**config.mk**
```make
export PLATFORM = ihp-sg13g2
export DESIGN_NAME = alu_cmd_ctrl
export DESIGN_NICKNAME = d
export VERILOG_FILES = /design/src/rtl/alu_cmd_ctrl.sv
export SDC_FILE = /design/constraint.sdc
export NUM_CORES = 1
export LEC_CHECK = 0
export BUFFER_PORTS_ARGS = -buffer_cell sg13g2_buf_2
export CORE_MARGIN = 20
export CORE_UTILIZATION = 30
export CTS_CLUSTER_SIZE = 7
export DETAILED_ROUTE_END_ITERATION = 7
export GPL_TIMING_DRIVEN = 1
export PLACE_DENSITY = 0.45
export REMOVE_ABC_BUFFERS = 1
export SLEW_MARGIN = 10
export SYNTH_ARGS = -nofsm -noshare
export SYNTH_HDL_FRONTEND = slang
export SYNTH_SLANG_ARGS = --single-unit
```
**constraint.sdc**
```tcl
create_clock -name clk -period 1.45 [get_ports clk]
set_clock_uncertainty 0.05 [all_clocks]
set_input_delay 0.0725 -clock clk [delete_from_list [all_inputs] [get_ports clk]]
set_output_delay 0.0725 -clock clk [all_outputs]
set_load 0.005 [all_outputs]
```
**src/rtl/alu_cmd_ctrl.sv**
```systemverilog
`default_nettype none
// ============================================================================
// Module   : alu_cmd_ctrl
// Purpose  : Command-side initiator for a registered 2-bit ALU. Host commands
//            are queued in a small FIFO. They are issued one at a time to the
//            ALU inputs. After the ALU register latency has passed, the 3-bit
//            result is captured into a tagged response that waits for the host
//            to accept it (valid/ready).
// Revision : 1.0 - initial release
// ============================================================================
module alu_cmd_ctrl #(
  parameter int FIFO_DEPTH = 4,
  parameter int TAG_W      = 4
) (
  input  logic                          clk,
  input  logic                          rst_n,
  // host command port
  input  logic                          cmd_valid,
  output logic                          cmd_ready,
  input  logic [1:0]                    cmd_a,
  input  logic [1:0]                    cmd_b,
  input  logic                          cmd_cin,
  input  logic [1:0]                    cmd_fun,
  input  logic [TAG_W-1:0]              cmd_tag,
  // ALU drive / result
  output logic [1:0]                    alu_a,
  output logic [1:0]                    alu_b,
  output logic                          alu_cin,
  output logic [1:0]                    alu_fun,
  input  logic [2:0]                    alu_out,
  // host response port
  output logic                          rsp_valid,
  input  logic                          rsp_ready,
  output logic [2:0]                    rsp_data,
  output logic [TAG_W-1:0]              rsp_tag,
  // status
  output logic                          busy,
  output logic [$clog2(FIFO_DEPTH):0]   cmd_level
);

  localparam int                c_ADDR_W    = $clog2(FIFO_DEPTH);
  localparam int                c_ENTRY_W   = 7 + TAG_W;
  localparam logic [c_ADDR_W:0] c_DEPTH_CNT = (c_ADDR_W + 1)'(FIFO_DEPTH);

  // The issue sequence always runs IDLE -> WAIT -> CAPTURE -> RESP. In RESP, the
  // handshake edge can also issue the next command and jump straight to WAIT.
  typedef enum logic [1:0] {
    S_IDLE    = 2'd0,
    S_WAIT    = 2'd1,
    S_CAPTURE = 2'd2,
    S_RESP    = 2'd3
  } state_t;

  state_t                 r_state;

  logic [c_ENTRY_W-1:0]   r_mem [FIFO_DEPTH];
  logic [c_ADDR_W-1:0]    r_wr_ptr;
  logic [c_ADDR_W-1:0]    r_rd_ptr;
  logic [c_ADDR_W:0]      r_count;

  logic [1:0]             r_alu_a;
  logic [1:0]             r_alu_b;
  logic                   r_alu_cin;
  logic [1:0]             r_alu_fun;
  logic [TAG_W-1:0]       r_inflight_tag;
  logic                   r_rsp_valid;
  logic [2:0]             r_rsp_data;
  logic [TAG_W-1:0]       r_rsp_tag;

  logic                   w_full;
  logic                   w_empty;
  logic                   w_push;
  logic                   w_pop;
  logic [c_ENTRY_W-1:0]   w_push_entry;
  logic [c_ENTRY_W-1:0]   w_head;
  logic [1:0]             w_head_a;
  logic [1:0]             w_head_b;
  logic                   w_head_cin;
  logic [1:0]             w_head_fun;
  logic [TAG_W-1:0]       w_head_tag;

  // The full flag comes only from the registered count. A pop in the same cycle
  // never opens a slot for a push.
  assign w_full    = (r_count == c_DEPTH_CNT);
  assign w_empty   = (r_count == '0);
  assign cmd_ready = !w_full;
  assign w_push    = cmd_valid && cmd_ready;

  // Pop decisions also use the registered count. An entry pushed into an
  // empty FIFO therefore becomes visible to the FSM on the following edge.
  assign w_pop = !w_empty &&
                 ((r_state == S_IDLE) || ((r_state == S_RESP) && rsp_ready));

  // Entry layout, MSB first: {a, b, cin, fun, tag}
  assign w_push_entry = {cmd_a, cmd_b, cmd_cin, cmd_fun, cmd_tag};
  assign w_head       = r_mem[r_rd_ptr];
  assign w_head_tag   = w_head[TAG_W-1:0];
  assign w_head_fun   = w_head[TAG_W+1:TAG_W];
  assign w_head_cin   = w_head[TAG_W+2];
  assign w_head_b     = w_head[TAG_W+4:TAG_W+3];
  assign w_head_a     = w_head[TAG_W+6:TAG_W+5];

  // Command storage. The contents do not need a reset because the count
  // decides which entries are live.
  always_ff @(posedge clk) begin
    if (w_push) begin
      r_mem[r_wr_ptr] <= w_push_entry;
    end
  end

  // FIFO pointers and occupancy. The pointers wrap naturally because the depth
  // is a power of two.
  always_ff @(posedge clk or negedge rst_n) begin
    if (!rst_n) begin
      r_wr_ptr <= '0;
      r_rd_ptr <= '0;
      r_count  <= '0;
    end else begin
      if (w_push) begin
        r_wr_ptr <= r_wr_ptr + 1'b1;
      end
      if (w_pop) begin
        r_rd_ptr <= r_rd_ptr + 1'b1;
      end
      case ({w_push, w_pop})
        2'b10:   r_count <= r_count + 1'b1;
        2'b01:   r_count <= r_count - 1'b1;
        default: r_count <= r_count;
      endcase
    end
  end

  // Issue/capture sequencer. It owns every registered ALU and response output.
  always_ff @(posedge clk or negedge rst_n) begin
    if (!rst_n) begin
      r_state        <= S_IDLE;
      r_alu_a        <= '0;
      r_alu_b        <= '0;
      r_alu_cin      <= 1'b0;
      r_alu_fun      <= '0;
      r_inflight_tag <= '0;
      r_rsp_valid    <= 1'b0;
      r_rsp_data     <= '0;
      r_rsp_tag      <= '0;
    end else begin
      case (r_state)
        S_IDLE: begin
          if (w_pop) begin
            r_alu_a        <= w_head_a;
            r_alu_b        <= w_head_b;
            r_alu_cin      <= w_head_cin;
            r_alu_fun      <= w_head_fun;
            r_inflight_tag <= w_head_tag;
            r_state        <= S_WAIT;
          end
        end
        // The ALU registers its result on this edge.
        S_WAIT: begin
          r_state <= S_CAPTURE;
        end
        S_CAPTURE: begin
          r_rsp_data  <= alu_out;
          r_rsp_tag   <= r_inflight_tag;
          r_rsp_valid <= 1'b1;
          r_state     <= S_RESP;
        end
        S_RESP: begin
          if (rsp_ready) begin
            r_rsp_valid <= 1'b0;
            if (w_pop) begin
              r_alu_a        <= w_head_a;
              r_alu_b        <= w_head_b;
              r_alu_cin      <= w_head_cin;
              r_alu_fun      <= w_head_fun;
              r_inflight_tag <= w_head_tag;
              r_state        <= S_WAIT;
            end else begin
              r_state <= S_IDLE;
            end
          end
        end
        default: begin
          r_state <= S_IDLE;
        end
      endcase
    end
  end

  assign alu_a     = r_alu_a;
  assign alu_b     = r_alu_b;
  assign alu_cin   = r_alu_cin;
  assign alu_fun   = r_alu_fun;
  assign rsp_valid = r_rsp_valid;
  assign rsp_data  = r_rsp_data;
  assign rsp_tag   = r_rsp_tag;
  assign busy      = (r_state != S_IDLE) || !w_empty;
  assign cmd_level = r_count;

endmodule
`default_nettype wire

```
==> reports/metrics.cfg, run 1 <==
[clock_network]
clk_pin_slew_ps=30
root_buffer=buf_4
cts.path.max_buffers=2
cts.htree.levels=4
numCtsBuffers=17
holdBufCountCts=17
clk_latency_ps=330
cts_sinks=72
cts_setup_buffers=0
cts_tree=done
cts_resized=0

[global_route]
grt_pass1_wl_mm=14.3
overflow=0
antenna_found_initial=0
grt_pass1_vias=2066
track_usage=0.0425
grt_max_degree=17

[finish]
synthToLayoutAreaGrowth_pct=24.4
drive_gt1_frac=0.210
fin_util=0.389
fill_cells=1088
n_antenna_cell=0
final_cells=329
final_cell_mix=dfrbpq_1, mux2_1, tiehi
nets=341
final_common_cell=dfrbpq_1

[flow_run]
max_cap_violations=0

[detailed_routing]
vias_per_cell=5.53
firstDrtPassIters=4
drc=0
post_drt_wl_per_cell_um=28.1
vias=1818
ant_nets=0
wl_mm=9.25
drt_iter0_markers=45

[sta]
rsz0062_at_grt=false
period_needed_ps=1240
relSlewSlack=0.883
max_freq_mhz=810
drv_fanout=1
drv_slew=0
period_share=0.852
setup_viol=0
holdWs_ps=244
setup_tns_ps=0
worst_pin_slew_ps=294
finalHoldViolCount=0

[worst_setup_path]
startpoint_type=flop
cp.required_ps=1620
worstPathArrival_ps=1400
worstSetupPathType=flop to flop
end_kind=flop
cp_max_fo=7

[place]
gp_congestion=0.476
io_buffers=37
place_inst=287
dpl.hpwl_mm=6.69

[floorplan]
die_h_um=177
top_level_ports=38
coreArea_um2=18200
die_x_um=177
fp-row-count=35
taps=0
start_util=0.312
die_area_um2=31500

[synthesis]
seq_area_frac_synth=0.622
synth_cell_type_count=29
ys_ff_latch=72
syn_avg_cell_area_um2=28.2
synth-main-ff-cell=dfrbpq_1
syn_area_um2=5670
postSynthCellCount=201
yosys_warnings=1

[hold_path]
hold_path.class=input pin to flop

[power]
peakVddDrop_mv=5.29
p_switching_uw=1640
p_leak_uw=0.741
pwr-share-comb=0.259
power_density_nw_per_um2=1130
seq_power_share=0.565
pwr-share-clk=0.175
p_sw_frac=0.205
p_int_uw=6340

[run_status]
outcome=complete, but fails checks
violations=fanout limit

[metrics by stage]
step / worst slack (ps) / power, uW / cell area [um^2]
finish: 215 / 7980 / 7060
floorplan: 228 / 5940 / 5860
CTS: 202 / 8090 / 7060
global route: 93.3 / 8400 / 7060
global placement: 232 / 6640 / 6340
detailed placement: 208 / 6650 / 6340
[power groups by stage]
stage | sequential (uW) | clock (uW) | combinational (uW)
2_1_floorplan | 4450 | 0 | 1490
3_3_place_gp | 4560 | 0 | 2080
3_5_place_dp | 4560 | 0 | 2090
4_1_cts | 4540 | 1430 | 2120
5_1_grt | 4610 | 1510 | 2280
6_report | 4510 | 1400 | 2070
[synth_stat cells (2+ instances only)]
cell	n	area, um^2
nand2b_1	3	27.2
mux2_2	3	59.9
a22oi_1	2	21.7
or2_1	2	18.1
dfrbpq_1	72	3530
nor3_1	2	18.1
xnor2_1	3	43.5
xor2_1	2	29.0
nand2_1	6	43.5
buf_2	2	18.1
inv_1	6	32.7
nor2_1	3	21.8
mux2_1	61	1110
a21oi_1	2	18.1
buf_4	5	72.6
a21oi_2	2	29.0
mux4_1	11	419
a21o_1	2	25.4
nor2b_1	2	18.1
[layout make-up]
class	count	area, um^2	share of cell area
clock buffers	17	392	0.0555
clock inverters	8	43.5	0.00617
inverters	6	32.7	0.00463
multi-input cells	113	1980	0.281
flip-flops and latches	72	3530	0.500
tie cells	44	319	0.0453
repair buffers	69	760	0.108
[path summary, 6_finish.rpt]
| kind | start | endpoint | slack, ps | cells past startpoint |
|---|---|---|---|---|
| max | cmd_level[0] | r_mem[1][5] | 210 | 5 |
| min | alu_out[1] | rsp_data[1] | 240 | 3 |
| max reg2reg | cmd_level[0] | r_mem[1][5] | 210 | 5 |
| min reg2reg | r_wr_ptr[0] | r_wr_ptr[0] | 260 | 1 |
| max in group asynchronous | rst_n | r_rd_ptr[1] | 720 | 3 |
| min in group asynchronous | rst_n | cmd_level[2] | 300 | 2 |
[cell families after synthesis]
kind of cell | count (synthesis) | synth area share
AO/OA/AOI/OAI | 10 | 0.0208
buffers and inverters | 15 | 0.0272
multiplexers | 75 | 0.280
XOR/XNOR | 5 | 0.0128
flip-flops | 72 | 0.622
other | 1 | 0.00128
AND/OR/NAND/NOR | 23 | 0.0362
[worst max-delay path, cell delays in order (launching register included)]
cell and delay (ps):
dfrbpq_1 240, nor2_1 110, a21oi_2 120, nor2b_1 140, buf_1 250, mux2_1 220
[state kept, by name (all words and copies together) (netlist names)]
signal / flops
alu_a: 2
alu_b: 2
alu_cin: 1
alu_fun: 2
cmd_level: 3
r_inflight_tag: 4
r_mem: 44
r_rd_ptr: 2
r_state: 2
r_wr_ptr: 2
rsp_data: 3
rsp_tag: 4
rsp_valid: 1
[metal layers]
| layer | up-vias | wire length, um | GRT usage |
|---|---|---|---|
| Metal3 | 2 | 4760 | 0.0791 |
| Metal2 | 812 | 4470 | 0.0921 |
| Metal1 | 1004 | - | - |
| Metal5 | - | 0 | 0 |
| Metal4 | 0 | 7 | 0 |
No activity file was read; power rests on OpenSTA's default activity.
==> run 2: changes to the inputs <==
- CELL_PAD_IN_SITES_DETAIL_PLACEMENT: not set -> 1
- CELL_PAD_IN_SITES_GLOBAL_PLACEMENT: not set -> 1
- PLACE_DENSITY: 0.45 -> 0.51
- RECOVER_POWER: not set -> 50
==> run 2 against run 1 <==
The flow still finishes with violations (fanout limit). Clock power about the same. Design area about the same. Via count grew 0.39%. Critical path type unchanged. Highest routed layer is now Metal3.
==> reports/metrics.cfg, run 2 (synthesized netlist as in run 1, its figures left out) <==
[finish]
largest-register=r_mem  ; unchanged
fill_cells=1159  ; was 1,088
synthToLayoutAreaGrowth_pct=24.4  ; about the same
largest_register_ffs=44  ; unchanged
final_cell_mix=dfrbpq_1, mux2_1, tiehi  ; unchanged
final_common_cell=dfrbpq_1  ; unchanged
n_antenna_cell=0  ; unchanged
drive_gt1_frac=0.148  ; was 0.210
fin_util=0.388  ; was 0.389
nets=342  ; was 341

[floorplan]
die_h_um=177  ; unchanged
coreArea_um2=18200  ; unchanged
taps=0  ; unchanged
top_level_ports=38  ; unchanged
die_area_um2=31500  ; unchanged
start_util=0.312  ; unchanged
die_x_um=177  ; unchanged
fp-row-count=35  ; unchanged

[clock_network]
numCtsBuffers=17  ; unchanged
clk_pin_slew_ps=30  ; about the same
clk_latency_ps=330  ; about the same
cts.htree.levels=4  ; unchanged
cts.path.max_buffers=2  ; unchanged
root_buffer=buf_4  ; unchanged
cts_sinks=72  ; unchanged
cts_tree=done  ; unchanged

[detailed_routing]
post_drt_wl_per_cell_um=29.4  ; was 28.1 um
drc=0  ; unchanged
metal4_length_um=0  ; was 7 um
wl_mm=9.70  ; was 9.25 mm
vias=1825  ; was 1,818
vias_per_cell=5.53  ; about the same
wl_metal3_mm=4.67  ; was 4.76 mm
drt_iter0_markers=78  ; was 45
ant_nets=0  ; unchanged
wl_metal2_mm=5.02  ; was 4.47 mm
firstDrtPassIters=3  ; was 4

[worst_setup_path]
end_kind=flop  ; unchanged
cp_max_fo=8  ; was 7
cp.required_ps=1610  ; was 1620 ps
worstPathArrival_ps=1400  ; about the same
startpoint_type=flop  ; unchanged
reg2reg_depth=5  ; unchanged
worstSetupPathType=flop to flop  ; unchanged

[sta]
setup_tns_ps=0  ; unchanged
worst_pin_slew_ps=447  ; was 294 ps
drv_fanout=1  ; unchanged
rsz0062_at_grt=false  ; unchanged
max_freq_mhz=809  ; was 810 MHz
finalHoldViolCount=0  ; unchanged
relSlewSlack=0.822  ; was 0.883
period_share=0.852  ; about the same
period_needed_ps=1240  ; about the same
drv_slew=0  ; unchanged
setup_viol=0  ; unchanged

[power]
pwr-share-comb=0.261  ; was 0.259
p_int_uw=6320  ; was 6340 uW
p_switching_uw=1660  ; was 1640 uW
p_sw_frac=0.208  ; was 0.205
p_leak_uw=0.723  ; was 0.741 uW
peakVddDrop_mv=9.69  ; was 5.29 mV
power_density_nw_per_um2=1130  ; about the same
seq_power_share=0.563  ; was 0.565
pwr-share-clk=0.175  ; about the same

[hold_path]
holdPathStages=3  ; unchanged
hold_path.class=input pin to flop  ; unchanged

[global_route]
grt_pass1_wl_mm=14.8  ; was 14.3 mm
grt_max_degree=17  ; unchanged
antenna_found_initial=0  ; unchanged
overflow=0  ; unchanged
grt_pass1_vias=2120  ; was 2,066
track_usage=0.0440  ; was 0.0425

[run_status]
outcome=complete, but fails checks  ; unchanged
violations=fanout limit  ; unchanged

[place]
gp_congestion=0.471  ; was 0.476
io_buffers=37  ; unchanged
dpl.hpwl_mm=7.05  ; was 6.69 mm

[flow_run]
max_cap_violations=0  ; unchanged

[run 2: timing repair]
action                                 CTS  global route
setup buffers                            0             0
endpoints found under the hold margin   56             0
hold buffers                            17             0
gates resized for setup                  0             0
[run 2: through the flow]
stage | hold WS (ps) | total power, uW | setup WS (ps) | area (um^2) | cells
finish | 247 | 7980 | 214 | 7050 | 330
floorplan | 120 | 5940 | 228 | 5860 | 235
detailed placement | 217 | 6700 | 250 | 6380 | 288
CTS | 234 | 8150 | 232 | 7090 | 330
global placement | 217 | 6700 | 255 | 6380 | 288
global route | 217 | 8390 | 84.2 | 7050 | 330
[run 2: layout make-up]
class / count / area [um^2] / share of cell area
tie: 44 / 319 / 0.0453
clock inverter: 8 / 43.5 / 0.00618
timing repair buffer: 70 / 764 / 0.108
sequential: 72 / 3530 / 0.500
inverter: 6 / 32.7 / 0.00463
clock buffer: 17 / 392 / 0.0556
multi-input combinational: 113 / 1970 / 0.280
[run 2: critical path, cell delays in order, from the launching register on]
cell and delay, ps:
dfrbpq_1 240, nor2_1 100, a21oi_1 150, nor2b_1 170, buf_2 210, mux2_1 200
[run 2: worst paths after layout]
check | from | to | slack (ps)
max in group asynchronous | rst_n | alu_a[1] | 610
worst max-delay path | cmd_level[0] | r_mem[1][5] | 210
worst min-delay path | alu_out[1] | rsp_data[1] | 250
min in group asynchronous | rst_n | r_inflight_tag[3] | 370
worst max register to register | cmd_level[0] | r_mem[1][5] | 210
worst min register to register | r_wr_ptr[0] | r_wr_ptr[0] | 250
[run 2: power by group through the flow]
stage | clock network [uW] | logic (uW) | registers [uW]
after global placement | 0 | 2150 | 4550
after global routing | 1510 | 2280 | 4600
final | 1400 | 2090 | 4490
after detailed placement | 0 | 2150 | 4550
after CTS | 1440 | 2190 | 4530
after floorplan | 0 | 1490 | 4450
[run 2: routing by layer]
metal   GRT usage  vias up  share of wire
Metal4          0        0              0
Metal5          0        -              0
Metal2      0.102      819           0.52
Metal1          -     1006              -
Metal3     0.0764        0           0.48
==> run 3: changes to the inputs <==
- CORE_MARGIN: 20 -> 24
==> run 3 against run 2 <==
The flow still finishes with violations (fanout limit). Sequential power hardly changed. Clock power about the same. Critical path type unchanged. Count of clock-buffer cells in the layout is the same. Sequential share of layout area barely moved.
==> reports/metrics.cfg, run 3 (synthesized netlist as in run 1, its figures left out) <==
[sta]
period_share=0.840  ; was 0.852
setup_tns_ps=0  ; unchanged
relSlewSlack=0.830  ; was 0.822
worst_slack_ps=231  ; was 214 ps
rsz0062_at_grt=false  ; unchanged
drv_slew=0  ; unchanged
setup_viol=0  ; unchanged
finalHoldViolCount=0  ; unchanged
drv_fanout=1  ; unchanged
max_freq_mhz=821  ; was 809 MHz
period_needed_ps=1220  ; was 1240 ps
worst_pin_slew_ps=426  ; was 447 ps

[run_status]
outcome=complete, but fails checks  ; unchanged
violations=fanout limit  ; unchanged

[hold_path]
hold_path.class=input pin to flop  ; unchanged

[finish]
drive_gt1_frac=0.139  ; was 0.148
final_common_cell=dfrbpq_1  ; unchanged
final_cell_mix=dfrbpq_1, mux2_1, tiehi  ; unchanged
synthToLayoutAreaGrowth_pct=24.3  ; was 24.4%
fill_cells=1178  ; was 1,159
nets=344  ; was 342
final_cells=332  ; was 330
n_antenna_cell=0  ; unchanged
largest-register=r_mem  ; unchanged
regArea_um2=3530  ; unchanged
multi_input_area_um2=1970  ; unchanged
largest_register_ffs=44  ; unchanged

[clock_network]
clk_latency_ps=330  ; about the same
cts_resized=0  ; unchanged
cts_tree=done  ; unchanged
numCtsBuffers=17  ; unchanged
cts_sinks=72  ; unchanged
clk_pin_slew_ps=30  ; about the same
cts.path.max_buffers=2  ; unchanged
root_buffer=buf_4  ; unchanged
holdBufCountCts=17  ; unchanged
cts_setup_buffers=0  ; unchanged
cts.htree.levels=4  ; unchanged

[global_route]
grt_pass1_wl_mm=15.5  ; was 14.8 mm
track_usage=0.0420  ; was 0.0440
grt_pass1_vias=2202  ; was 2,120
grt_max_degree=17  ; unchanged
overflow=0  ; unchanged
antenna_found_initial=0  ; unchanged

[detailed_routing]
drc=0  ; unchanged
wl_metal2_mm=5.14  ; was 5.02 mm
vias_per_cell=5.58  ; was 5.53
drt_iter0_markers=48  ; was 78
vias=1853  ; was 1,825
ant_nets=0  ; unchanged
firstDrtPassIters=4  ; was 3
wl_metal3_mm=4.68  ; was 4.67 mm
metal4_length_um=1  ; was 0 um
post_drt_wl_per_cell_um=29.6  ; was 29.4 um
wl_mm=9.82  ; was 9.70 mm

[place]
io_buffers=37  ; unchanged
place_inst=290  ; was 288
gp_congestion=0.476  ; was 0.471
pre_cts_ws_ps=248  ; was 250 ps
dpl.hpwl_mm=7.16  ; was 7.05 mm

[power]
pwr-share-comb=0.265  ; was 0.261
p_leak_uw=0.719  ; was 0.723 uW
power_uw=7990  ; was 7980 uW
peakVddDrop_mv=9.20  ; was 9.69 mV
p_int_uw=6330  ; was 6320 uW
p_switching_uw=1660  ; about the same
p_sw_frac=0.208  ; about the same
pwr-share-clk=0.175  ; about the same
seq_power_share=0.560  ; was 0.563
power_density_nw_per_um2=1130  ; about the same

[worst_setup_path]
worstPathArrival_ps=1380  ; was 1400 ps
startpoint_type=flop  ; unchanged
worstSetupPathType=flop to flop  ; unchanged
cp_max_fo=7  ; was 8
cp.required_ps=1610  ; about the same
end_kind=flop  ; unchanged

[floorplan]
taps=0  ; unchanged
die_area_um2=34400  ; was 31,500 um^2
top_level_ports=38  ; unchanged
die_h_um=185  ; was 177 um
start_util=0.312  ; unchanged
coreArea_um2=18200  ; unchanged
die_x_um=185  ; was 177 um
fp-row-count=35  ; unchanged

[flow_run]
max_cap_violations=0  ; unchanged

[run 3: critical path: stages (launching register included)]
cell	delay, ps
dfrbpq_1	240
nor2_1	100
a21oi_1	150
nor2b_1	160
buf_1	210
mux2_1	200
[run 3: per-stage QoR]
| stage | hold WS (ps) | utilization | cell area, um^2 |
|---|---|---|---|
| global route | 222 | 0.388 | 7050 |
| finish | 248 | 0.388 | 7050 |
| global placement | 216 | 0.351 | 6380 |
| CTS | 228 | 0.391 | 7090 |
| detailed placement | 218 | 0.351 | 6380 |
| floorplan | 120 | - | 5860 |
[run 3: cell type report]
class | count | share of cell area
sequential | 72 | 0.500
multi-input combinational | 113 | 0.280
timing repair buffer | 72 | 0.108
clock buffer | 17 | 0.0556
tie | 44 | 0.0453
clock inverter | 8 | 0.00618
inverter | 6 | 0.00463
[run 3: layer usage]
metal | vias to the layer above | share of wire | GRT usage
Metal5 | - | 0 | 0
Metal4 | 0 | 0.00010 | 0
Metal3 | 2 | 0.48 | 0.0726
Metal2 | 837 | 0.52 | 0.0981
Metal1 | 1014 | - | -
[run 3: power by group through the flow]
stage,Clock (uW),Sequential (uW),Combinational [uW]
6_report,1400,4470,2120
5_1_grt,1520,4590,2340
4_1_cts,1440,4500,2230
3_5_place_dp,0,4530,2180
3_3_place_gp,0,4520,2180
2_1_floorplan,0,4450,1490
[run 3: worst paths after layout]
check,startpoint,to,slack (ps),cells past startpoint
worst max-delay path,cmd_level[0],r_mem[1][4],230,5
worst min-delay path,alu_out[1],rsp_data[1],250,3
worst max register to register,cmd_level[0],r_mem[1][4],230,5
worst min register to register,r_wr_ptr[0],r_wr_ptr[0],250,1
max in group asynchronous,rst_n,alu_a[1],590,3
min in group asynchronous,rst_n,cmd_level[1],390,2
